File: src/rtl/demux1x8_stream.sv
// demux1x8_stream: registered 1-to-8 stream demultiplexer.
// Each input word is steered to one of eight one-entry lane registers. The
// target lane is either the explicit in_sel or an internal round-robin pointer.
// Every lane has its own valid/ready handshake.

module demux1x8_stream #(
    parameter int WIDTH = 8
) (
    input  logic             clk,
    input  logic             rst_n,
    input  logic [WIDTH-1:0] in_data,
    input  logic [2:0]       in_sel,
    input  logic             in_valid,
    output logic             in_ready,
    input  logic             auto_mode,
    output logic [WIDTH-1:0] out_data [7:0],
    output logic [7:0]       out_valid,
    input  logic [7:0]       out_ready,
    output logic [2:0]       rr_ptr
);

    logic [2:0] tgt;
    logic [7:0] drain;
    logic       acc;

    // Target lane selection and input handshake. in_ready looks only at the
    // target lane, so a full round-robin lane stalls the input even when other
    // lanes are empty. Held low during reset.
    always_comb begin
        tgt      = auto_mode ? rr_ptr : in_sel;
        drain    = out_valid & out_ready;
        in_ready = rst_n & (~out_valid[tgt] | out_ready[tgt]);
        acc      = in_valid & in_ready;
    end

    for (genvar g = 0; g < 8; g++) begin : g_lane
        // Lane holding register: refill has priority over drain, which gives
        // full throughput when a lane is drained and reloaded in one cycle.
        // Data is not cleared on drain, only the valid flag.
        always_ff @(posedge clk or negedge rst_n) begin
            if (!rst_n) begin
                out_data[g]  <= '0;
                out_valid[g] <= 1'b0;
            end else if (acc && (tgt == 3'(g))) begin
                out_data[g]  <= in_data;
                out_valid[g] <= 1'b1;
            end else if (drain[g]) begin
                out_valid[g] <= 1'b0;
            end
        end
    end

    // Round-robin pointer advances only on words accepted in auto mode and
    // keeps its value across mode changes.
    always_ff @(posedge clk or negedge rst_n) begin
        if (!rst_n) begin
            rr_ptr <= 3'd0;
        end else if (acc && auto_mode) begin
            rr_ptr <= rr_ptr + 3'd1;
        end
    end

endmodule

File: config.mk
export PLATFORM = ihp-sg13g2
export DESIGN_NAME = demux1x8_stream
export DESIGN_NICKNAME = d
export VERILOG_FILES = /design/src/rtl/demux1x8_stream.sv
export SDC_FILE = /design/constraint.sdc
export NUM_CORES = 1
export LEC_CHECK = 0
export BUFFER_PORTS_ARGS = -buffer_cell sg13g2_buf_2
export CAP_MARGIN = 20
export CORE_ASPECT_RATIO = 0.8
export CORE_MARGIN = 17
export CORE_UTILIZATION = 52
export CTS_CLUSTER_SIZE = 8
export DETAILED_ROUTE_END_ITERATION = 7
export PLACE_DENSITY = 0.81
export SYNTH_ARGS = -nofsm -noshare
export SYNTH_HDL_FRONTEND = slang
export SYNTH_SLANG_ARGS = --single-unit
File: constraint.sdc
create_clock -name clk -period 1.8 [get_ports clk]
set_input_delay 0.09 -clock clk [delete_from_list [all_inputs] [get_ports clk]]
set_output_delay 0.09 -clock clk [all_outputs]
set_load 0.005 [all_outputs]
==> reports/summary.log, run 1 <==
qor: grt.wire_length_of_the_first_global_routing_pass 17600 µm
qor: drt.num_vias 2248
qor: floorplan.well_tap_count 0
qor: clock_network.clock_sinks 75
qor: timing.final_hold_viol_count 0
qor: drt.wl_metal2 5700 µm
qor: timing.pin_slew_with_the_least_headroom_to_its_limit 239 ps
qor: floorplan.vertical_die_dimension 129 µm
qor: grt.grtUsageTotal 0.0832
qor: power_and_ir_drop.intPower 0.00473 W
qor: drt.drt_iter0_drc 116
qor: timing.drv_fanout 1
qor: clock_network.clk-insertion-delay-late 330 ps
qor: clock_network.clk_path_buf_depth 2
qor: grt.number_of_antenna_violations_at_the_first_check_in_global_routing 0
qor: synth.avgSynthCellArea 25.8 µm²
qor: worst_setup_path.cp-end-kind flip-flop
qor: synth.synth.area.top_cells dfrbpq_1 (63%), mux2_1 (21%), buf_8 (2.8%)
qor: place.place_congestion 0.527
qor: status.status complete, but fails checks
qor: timing.finClkSkew 2.51 ps
qor: place.io_buffers 98
qor: grt.globalRoute.totalOverflow 0
qor: synth.seq_area_frac_synth 0.630
qor: clock_network.clock_tree.htree_level_count 4
qor: power_and_ir_drop.power 0.00590 W
qor: power_and_ir_drop.power.share.sequential 0.598
qor: drt.route.detailed.wl_per_inst 30.9 µm
qor: status.failed_checks max-fanout violations
qor: drt.ant_nets 0
qor: synth.synth.lib_cells_used.distinct 25
qor: power_and_ir_drop.sw_frac_of_total 0.198
qor: clock_network.cts_inserted_buffers 17
qor: floorplan.io_pins 99
qor: synth.ys_top_cells_by_count dfrbpq_1 (75), mux2_1 (67), inv_1 (10)
qor: place.place.detailed.hpwl 9130 µm
qor: finish.multi_input_comb_area 1880 µm²
qor: worst_setup_path.cp.required 2010 ps
qor: synth.syn-instance-count 226
qor: power_and_ir_drop.vdd.ir_drop.worst 0.0106 V
qor: drt.metal4_routed_wl 187 µm
qor: finish.fillCellCount 467
qor: synth.yosys_synthesis_warning_count 1
qor: timing.worst_hold_slack 16.4 ps
qor: grt.first_global_vias 2486
qor: power_and_ir_drop.power_frac_comb 0.214
qor: synth.synthesis.area 5830 µm²
qor: drt.metal3RoutedLength 5800 µm
qor: timing.share_of_the_clock_period_used_by_the_worst_path_after_layout 0.915
qor: floorplan.initial_core_util 0.544
qor: power_and_ir_drop.power.density 804 nW/µm²
qor: timing.unrepaired_setup_endpoints_after_global_routing false
qor: synth.synth.top_cell.area_share 0.630
qor: floorplan.std_cell_rows 24
qor: finish.antenna-diode-count 0
qor: worst_setup_path.critPathKind flip-flop to flip-flop
qor: finish.area_delta_synth_final 25.9%
qor: power_and_ir_drop.power_frac_clock 0.187
qor: timing.timing_max_transition_violations_final 0
qor: drt.vias_per_cell 5.95
qor: grt.largest_net_degree_at_the_start_of_global_routing 17
qor: clock_network.clkSlewWorstSetupHoldPaths 30 ps
qor: timing.setup_total_negative_slack 0 ps
qor: finish.layout.area.seq 3670 µm²
qor: timing.achievable_freq 607 MHz
qor: drt.drt_drc_violations_left 0
qor: clock_network.cts-root-buf buf_4
qor: drt.wl 11700 µm
qor: worst_setup_path.reg2reg_setup_slack 150 ps
qor: timing.post-route-min-period 1650 ps
qor: floorplan.fp.dieW 152 µm
qor: worst_setup_path.crit_fanout 7
qor: floorplan.full_die_area 19600 µm²
qor: power_and_ir_drop.power_leakage 273 nW
qor: worst_setup_path.crit_arrival 1850 ps
qor: worst_setup_path.crit_path_start_kind flip-flop
qor: power_and_ir_drop.switchingPower 0.00117 W
qor: floorplan.placeableCoreArea 10700 µm²
qor: timing.finalSetupViolCount 0
qor: synth.synth_top_cell_by_area dfrbpq_1
qor: worst_hold_path.min_path_type primary input to flip-flop
qor: synth.synth.ff_latch_count 75
qor: clock_network.clock_tree_from_tritoncts built
qor: drt.firstDrtPassIters 4
qor: synth.synthFlopType dfrbpq_1
qor: timing.relSlewSlack 0.905
qor: synth.post-synth-top-count-cell dfrbpq_1
qor: finish.finalNetCount 398
qor: flow_run.drv_cap 0
qor: finish.final_layout_size_suffix_gt1_frac 0.320
qor: synth.synth_nets 249
==> metal layers <==
layer / vias to the layer above / global-route usage / share of wire
Metal1: 1167 / - / -
Metal2: 1054 / 0.196 / 0.49
Metal3: 27 / 0.144 / 0.50
Metal4: 0 / 0 / 0.016
Metal5: - / 0 / 0
==> final timing paths <==
check	startpoint	endpoint	depth (start not counted)
max	rr_ptr[0]$_DFFE_PN0P_	out_data[54]$_DFFE_PN0P_	9
min	in_data[5]	out_data[53]$_DFFE_PN0P_	2
max reg2reg	rr_ptr[0]$_DFFE_PN0P_	out_data[54]$_DFFE_PN0P_	9
min reg2reg	rr_ptr[2]$_DFFE_PN0P_	rr_ptr[2]$_DFFE_PN0P_	1
max in group asynchronous	rst_n	out_data[25]$_DFFE_PN0P_	4
min in group asynchronous	rst_n	out_data[19]$_DFFE_PN0P_	2
==> through the flow <==
step / std cells / utilization / area, µm² / setup slack, ps
after global routing: 378 / 0.685 / 7340 / 32.3
after CTS: 376 / 0.682 / 7300 / 126
final: 378 / 0.685 / 7340 / 154
after detailed placement: 345 / 0.629 / 6740 / 127
after floorplan: 226 / - / 5830 / 410
after global placement: 345 / 0.629 / 6740 / 176
==> power groups by stage <==
stage               Clock (W)  Combinational [W]  Sequential (W)
floorplan                   0           0.000580         0.00349
global placement            0            0.00124         0.00354
detailed placement          0            0.00127         0.00355
CTS                   0.00113            0.00128         0.00354
global route          0.00119            0.00138         0.00359
finish                0.00111            0.00126         0.00353
==> state kept, by name, summed over array words and instances, names as in the netlist <==
name / count
out_valid: 8
rr_ptr: 3
out_data: 64
==> final cells by class <==
class                   instances  area share
clock buffers                  17      0.0534
clock inverters                 5     0.00371
inverters                      11     0.00841
multi-input cells             129       0.256
flip-flops and latches         75       0.501
repair buffers                141       0.178
==> cells in the final DEF, fill, tap and decap left out, types with 2 or more instances in the layout <==
cell and count:
nand3_1 6, mux4_1 2, nor2_1 6, inv_1 15, xnor2_1 3, o21ai_1 9, nand2_1 6, dlygate4sd3_1 11
mux2_1 67, a22oi_1 4, and2_2 2, buf_8 16, nand4_1 8, buf_2 99, and2_1 2, dfrbpq_1 75
nor2b_1 6, a21oi_1 2, buf_1 31
==> cells by family (layout without fill, tap and decap cells) <==
group,count (synthesis),in the layout,synth area share
buf+inv,22,174,0.0470
xor+xnor,3,3,0.00747
mux,70,70,0.225
simple gates,39,39,0.0607
flops,75,75,0.630
compound gates,17,17,0.0292
==> timing repair <==
item | 4_1_cts | 5_1_grt
setup buffers | 0 | 0
endpoints found under the hold margin | 10 | 3
hold buffers | 9 | 2
resized for setup | 0 | 1
setup endpoints to repair | 0 | 6
==> worst max-delay path: stages (launching register included) <==
cell      delay (ps)
dfrbpq_1         220
and2_2           130
a21oi_2          160
mux4_1           170
nand4_1           60
and2_2           150
buf_1            140
nand4_1          140
buf_1            190
mux2_1           170
No activity file was read; power rests on OpenSTA's default activity.
==> run 2, diff against run 1 <==
--- a/config.mk
+++ b/config.mk
@@ -9,10 +9,11 @@
 export CAP_MARGIN = 20
 export CORE_ASPECT_RATIO = 0.8
 export CORE_MARGIN = 17
-export CORE_UTILIZATION = 52
+export CORE_UTILIZATION = 45
 export CTS_CLUSTER_SIZE = 8
 export DETAILED_ROUTE_END_ITERATION = 7
-export PLACE_DENSITY = 0.81
+export PLACE_DENSITY = 0.72
+export SLEW_MARGIN = 20
 export SYNTH_ARGS = -nofsm -noshare
 export SYNTH_HDL_FRONTEND = slang
 export SYNTH_SLANG_ARGS = --single-unit
==> reports/summary.log, run 2 (synthesized netlist as in run 1, its figures left out) <==
qor: grt.first_global_vias 2559
qor: timing.final_hold_viol_count 0
qor: drt.metal3RoutedLength 6130 µm
qor: finish.antenna-diode-count 0
qor: finish.final_design_area_no_fill 7400 µm²
qor: grt.number_of_antenna_violations_at_the_first_check_in_global_routing 0
qor: finish.fillCellCount 614
qor: finish.finalNetCount 401
qor: grt.wire_length_of_the_first_global_routing_pass 18200 µm
qor: power_and_ir_drop.power_frac_clock 0.188
qor: power_and_ir_drop.sw_frac_of_total 0.197
qor: clock_network.clock_tree_from_tritoncts built
qor: finish.layout.area.seq 3670 µm²
qor: flow_run.drv_cap 0
qor: place.io_buffers 98
qor: place.place_congestion 0.551
qor: power_and_ir_drop.switchingPower 0.00117 W
qor: drt.wl 11900 µm
qor: power_and_ir_drop.intPower 0.00474 W
qor: worst_setup_path.crit_path_start_kind flip-flop
qor: timing.timing_max_transition_violations_final 0
qor: finish.area_delta_synth_final 27.1%
qor: timing.unrepaired_setup_endpoints_after_global_routing true
qor: worst_setup_path.crit_fanout 7
qor: status.status complete, but fails checks
qor: worst_setup_path.cp.required 2010 ps
qor: finish.final_standard_cell_count_with_taps_included_and_fillers_excluded 381
qor: grt.grtUsageTotal 0.0766
qor: finish.regMostFlops out_data
qor: drt.drt_iter0_drc 104
qor: floorplan.full_die_area 21900 µm²
qor: worst_setup_path.timing.critical_path.max_delay_family simple AND/OR/NAND/NOR gates
qor: worst_setup_path.crit_start rr_ptr[0]$_DFFE_PN0P_
qor: finish.most_common_cell_after_layout_fill_and_taps_aside buf_2
qor: worst_setup_path.r2r-start rr_ptr[0]$_DFFE_PN0P_
qor: drt.vias_per_cell 5.81
qor: worst_setup_path.worstPathCellList and2_2 > a21oi_2 > mux4_1 > nand4_1 > and2_2 > nand4_1 > dlygate4sd3_1 > xnor2_1
qor: drt.metal4_routed_wl 39 µm
qor: place.placement.cell_area 6730 µm²
qor: clock_network.clock_tree.htree_level_count 4
qor: floorplan.io_pins 99
qor: place.place.detailed.hpwl 9270 µm
qor: worst_setup_path.path_buf_inv 1
qor: finish.biggestRegsByFlops out_data x64, out_valid x8, rr_ptr x3
qor: floorplan.initial_core_util 0.468
qor: drt.firstDrtPassIters 4
qor: timing.relSlewSlack 0.904
qor: worst_setup_path.crit_arrival 1920 ps
qor: worst_hold_path.min_path_type primary input to flip-flop
qor: clock_network.clk-insertion-delay-late 330 ps
qor: worst_setup_path.cp-end-kind flip-flop
qor: floorplan.vertical_die_dimension 136 µm
qor: timing.finClkSkew 1.79 ps
qor: place.place_inst 344
qor: worst_setup_path.crit_slowest_cell dlygate4sd3_1
qor: clock_network.clkSlewWorstSetupHoldPaths 30 ps
qor: power_and_ir_drop.power.density 797 nW/µm²
qor: finish.final_cell_mix buf_2 (104), dfrbpq_1 (75), mux2_1 (67)
qor: power_and_ir_drop.power.share.sequential 0.597
qor: timing.achievable_freq 585 MHz
qor: power_and_ir_drop.vdd.ir_drop.worst 0.00878 V
qor: power_and_ir_drop.power_leakage 375 nW
qor: power_and_ir_drop.power_frac_comb 0.215
qor: clock_network.post-cts-setup-buffers 0
qor: drt.wl_metal2 5730 µm
qor: finish.final_layout_size_suffix_gt1_frac 0.331
qor: clock_network.cts_inserted_buffers 17
qor: timing.finalSetupViolCount 0
qor: floorplan.well_tap_count 0
qor: grt.largest_net_degree_at_the_start_of_global_routing 17
qor: worst_hold_path.min_from in_data[4]
qor: floorplan.placeableCoreArea 12500 µm²
qor: drt.ant_nets 0
qor: timing.drv_fanout 1
qor: finish.largest_register_ff_count 64
qor: timing.pin_slew_with_the_least_headroom_to_its_limit 240 ps
qor: status.failed_checks max-fanout violations
qor: drt.num_vias 2213
qor: finish.multi_input_comb_area 1880 µm²
qor: drt.route.detailed.wl_per_inst 31.3 µm
qor: clock_network.clk_path_buf_depth 2
qor: clock_network.cts-root-buf buf_4
qor: timing.post-route-min-period 1710 ps
qor: clock_network.clock_sinks 75
qor: drt.drt_drc_violations_left 0
qor: floorplan.std_cell_rows 26
qor: grt.globalRoute.totalOverflow 0
qor: floorplan.fp.dieW 161 µm
qor: timing.share_of_the_clock_period_used_by_the_worst_path_after_layout 0.949
qor: worst_setup_path.max_stage_delay 440 ps
qor: worst_setup_path.critPathKind flip-flop to flip-flop
==> run 2: area by class of cell <==
class                           count  area share
Sequential cell                    75       0.496
Multi-Input combinational cell    129       0.254
Timing Repair Buffer              144       0.185
Clock buffer                       17      0.0529
Inverter                           11     0.00833
Clock inverter                      5     0.00368
==> run 2: power groups by stage <==
| stage | logic, W | clock network [W] | registers (W) |
|---|---|---|---|
| global placement | 0.00124 | 0 | 0.00356 |
| detailed placement | 0.00128 | 0 | 0.00355 |
| floorplan | 0.000580 | 0 | 0.00349 |
| finish | 0.00127 | 0.00111 | 0.00353 |
| CTS | 0.00129 | 0.00112 | 0.00354 |
| global route | 0.00140 | 0.00119 | 0.00359 |
==> run 2: routing by layer <==
metal	GRT usage	vias up	share of wire
Metal2	0.172	1032	0.48
Metal5	0	-	0
Metal3	0.138	14	0.52
Metal1	-	1167	-
Metal4	0	0	0.0033
==> run 2: worst register-to-register path: stages (launching register included) <==
cell and delay, ps:
dfrbpq_1 230, and2_2 130, a21oi_2 150, mux4_1 180, nand4_1 70, and2_2 150, nand4_1 150, dlygate4sd3_1 440
xnor2_1 90
==> run 2: final timing paths <==
path / depth (start not counted) / slack [ps] / to
max: 8 / 90 / rr_ptr[0]$_DFFE_PN0P_
min: 2 / 20 / out_data[12]$_DFFE_PN0P_
max reg2reg: 8 / 90 / rr_ptr[0]$_DFFE_PN0P_
min reg2reg: 1 / 320 / out_data[8]$_DFFE_PN0P_
max in group asynchronous: 5 / 1000 / out_data[32]$_DFFE_PN0P_
min in group asynchronous: 2 / 150 / out_data[36]$_DFFE_PN0P_
==> run 2: what timing repair did <==
action	4_1_cts	5_1_grt
endpoints found under the setup margin	0	22
hold buffers	12	3
resized for setup	0	4
endpoints found under the hold margin	21	11
==> run 2: stage by stage <==
step / utilization / total power, W / hold WS, ps / worst slack (ps) / TNS, ps
CTS: 0.590 / 0.00596 / 0.412 / 76.4 / 0
detailed placement: 0.541 / 0.00483 / 237 / 100 / 0
floorplan: - / 0.00407 / 164 / 410 / 0
global placement: 0.541 / 0.00480 / 235 / 196 / 0
finish: 0.595 / 0.00590 / 20.3 / 91.4 / 0
global route: 0.595 / 0.00619 / 3.89 / -6.99 / -22.5
==> run 3, diff against run 2 <==
--- a/config.mk
+++ b/config.mk
@@ -9,10 +9,10 @@
 export CAP_MARGIN = 20
 export CORE_ASPECT_RATIO = 0.8
 export CORE_MARGIN = 17
-export CORE_UTILIZATION = 45
+export CORE_UTILIZATION = 40
 export CTS_CLUSTER_SIZE = 8
 export DETAILED_ROUTE_END_ITERATION = 7
-export PLACE_DENSITY = 0.72
+export GPL_ROUTABILITY_DRIVEN = 1
 export SLEW_MARGIN = 20
 export SYNTH_ARGS = -nofsm -noshare
 export SYNTH_HDL_FRONTEND = slang
==> reports/summary.log, run 3 (synthesized netlist as in run 1, its figures left out) <==
qor: power_and_ir_drop.power_leakage 486 nW
qor: power_and_ir_drop.power 0.00589 W
qor: worst_setup_path.crit_path_start_kind flip-flop
qor: clock_network.clk_path_buf_depth 2
qor: worst_setup_path.cp-end-kind flip-flop
qor: worst_hold_path.min_path_type primary input to flip-flop
qor: floorplan.placeableCoreArea 14200 µm²
qor: finish.antenna-diode-count 0
qor: finish.final_design_area_no_fill 7390 µm²
qor: power_and_ir_drop.switchingPower 0.00116 W
qor: power_and_ir_drop.intPower 0.00473 W
qor: drt.ant_nets 0
qor: floorplan.std_cell_rows 28
qor: timing.post-route-min-period 1620 ps
qor: floorplan.io_pins 99
qor: drt.drt_drc_violations_left 0
qor: grt.largest_net_degree_at_the_start_of_global_routing 17
qor: timing.relSlewSlack 0.911
qor: timing.achievable_freq 618 MHz
qor: timing.timing.final.ws_setup 181 ps
qor: drt.wl_metal2 5560 µm
qor: flow_run.drv_cap 0
qor: timing.drv_fanout 1
qor: timing.final_hold_viol_count 0
qor: drt.num_vias 2201
qor: worst_setup_path.path_buf_inv 2
qor: place.io_buffers 98
qor: floorplan.vertical_die_dimension 142 µm
qor: power_and_ir_drop.sw_frac_of_total 0.197
qor: timing.finalSetupViolCount 0
qor: grt.globalRoute.busiestLayer Metal2
qor: finish.finalNetCount 402
qor: timing.share_of_the_clock_period_used_by_the_worst_path_after_layout 0.900
qor: clock_network.clock_tree.htree_level_count 4
qor: power_and_ir_drop.vdd.ir_drop.worst 0.00688 V
qor: drt.route.detailed.wl_per_inst 31.0 µm
qor: grt.wire_length_of_the_first_global_routing_pass 18000 µm
qor: power_and_ir_drop.power_frac_comb 0.212
qor: clock_network.cts_inserted_buffers 17
qor: drt.metal3RoutedLength 6200 µm
qor: grt.first_global_vias 2531
qor: timing.pin_slew_with_the_least_headroom_to_its_limit 222 ps
qor: grt.globalRoute.totalOverflow 0
qor: worst_setup_path.crit_fanout 7
qor: worst_setup_path.worstPathCellList and2_2 > a21oi_2 > mux4_1 > nand4_1 > and2_2 > buf_1 > nand4_1 > buf_1 > mux2_1
qor: place.post-place-ws 209 ps
qor: clock_network.clk-insertion-delay-late 330 ps
qor: worst_setup_path.cp.required 2010 ps
qor: floorplan.fp.dieW 169 µm
qor: worst_setup_path.timing.critical_path.max_delay_family simple AND/OR/NAND/NOR gates
qor: timing.finClkSkew 4.67 ps
qor: place.place_congestion 0.530
qor: grt.global_route.usage.metal2 0.148
qor: finish.fillCellCount 752
qor: worst_setup_path.critPathKind flip-flop to flip-flop
qor: drt.vias_per_cell 5.76
qor: power_and_ir_drop.power_frac_clock 0.189
qor: drt.firstDrtPassIters 4
qor: floorplan.full_die_area 24000 µm²
qor: timing.timing_max_transition_violations_final 0
qor: finish.final_layout_size_suffix_gt1_frac 0.314
qor: finish.area_delta_synth_final 26.8%
qor: finish.most_common_cell_after_layout_fill_and_taps_aside buf_2
qor: finish.largest_register_ff_count 64
qor: timing.unrepaired_setup_endpoints_after_global_routing false
qor: power_and_ir_drop.power.density 797 nW/µm²
qor: clock_network.clock_sinks 75
qor: clock_network.clock_tree_from_tritoncts built
qor: grt.grtUsageTotal 0.0692
qor: finish.final_cell_mix buf_2 (98), dfrbpq_1 (75), mux2_1 (67)
qor: grt.number_of_antenna_violations_at_the_first_check_in_global_routing 0
qor: worst_setup_path.crit_arrival 1830 ps
qor: grt.grtUsagemetal4 0
qor: power_and_ir_drop.power.share.sequential 0.598
qor: place.place_inst 346
qor: worst_setup_path.max_stage_delay 230 ps
qor: place.placement.cell_area 6740 µm²
qor: finish.final_standard_cell_count_with_taps_included_and_fillers_excluded 382
qor: finish.biggestRegsByFlops out_data x64, out_valid x8, rr_ptr x3
qor: worst_setup_path.crit_slowest_cell dfrbpq_1
qor: status.status complete, but fails checks
qor: clock_network.cts-root-buf buf_4
qor: finish.regMostFlops out_data
qor: timing.setup_total_negative_slack 0 ps
qor: drt.drt_iter0_drc 114
qor: place.place.detailed.hpwl 9300 µm
qor: floorplan.well_tap_count 0
qor: grt.grt_use_metal3 0.130
qor: status.failed_checks max-fanout violations
qor: floorplan.initial_core_util 0.410
qor: drt.metal4_routed_wl 75 µm
qor: clock_network.clkSlewWorstSetupHoldPaths 40 ps
qor: drt.wl 11800 µm
[run 3: layout make-up]
class	count	area, µm²	share of cell area
clock buffers	17	392	0.0530
clock inverters	5	27.2	0.00368
repair buffers	145	1360	0.184
multi-input cells	129	1880	0.254
inverters	11	61.7	0.00835
flip-flops and latches	75	3670	0.497
[run 3: per-stage QoR]
| stage | hold WS, ps | utilization |
|---|---|---|
| global placement | 239 | 0.474 |
| global route | 4.25 | 0.520 |
| finish | 16.7 | 0.520 |
| floorplan | 164 | - |
| detailed placement | 242 | 0.474 |
| CTS | 0.0755 | 0.516 |
[run 3: power by group through the flow]
stage	Sequential, W	Clock, W	Combinational, W
after detailed placement	0.00356	0	0.00126
after global placement	0.00356	0	0.00125
after CTS	0.00355	0.00113	0.00127
after floorplan	0.00349	0	0.000580
after global routing	0.00361	0.00120	0.00138
final	0.00353	0.00112	0.00125
[run 3: what timing repair did]
action | CTS | global route
hold endpoints to repair | 16 | 11
setup endpoints to repair | 0 | 0
hold buffers | 11 | 3
gates resized for setup | 0 | 0
setup buffers | 0 | 0
[run 3: layer usage]
layer | up-vias | part of all wire
Metal5 | - | 0
Metal4 | 0 | 0.0063
Metal3 | 18 | 0.52
Metal2 | 1013 | 0.47
Metal1 | 1170 | -
[run 3: path summary, 6_finish.rpt]
path	from	endpoint	slack (ps)	depth (start not counted)
worst min-delay path	in_data[0]	out_data[16]$_DFFE_PN0P_	20	2
worst min register to register	out_valid[7]$_DFFE_PN0P_	out_valid[7]$_DFFE_PN0P_	310	2
max in group asynchronous	rst_n	out_data[14]$_DFFE_PN0P_	710	5
worst max-delay path	rr_ptr[0]$_DFFE_PN0P_	out_data[55]$_DFFE_PN0P_	180	9
worst max register to register	rr_ptr[0]$_DFFE_PN0P_	out_data[55]$_DFFE_PN0P_	180	9
min in group asynchronous	rst_n	out_data[16]$_DFFE_PN0P_	350	2
[run 3: worst reg2reg max path: cells and delay by family, from the launching register on]
| family | cells | stage delay (ps) |
|---|---|---|
| flip-flops | 1 | 230 |
| AO/OA/AOI/OAI | 1 | 160 |
| multiplexers | 2 | 350 |
| buffers and inverters | 2 | 310 |
| AND/OR/NAND/NOR | 4 | 460 |
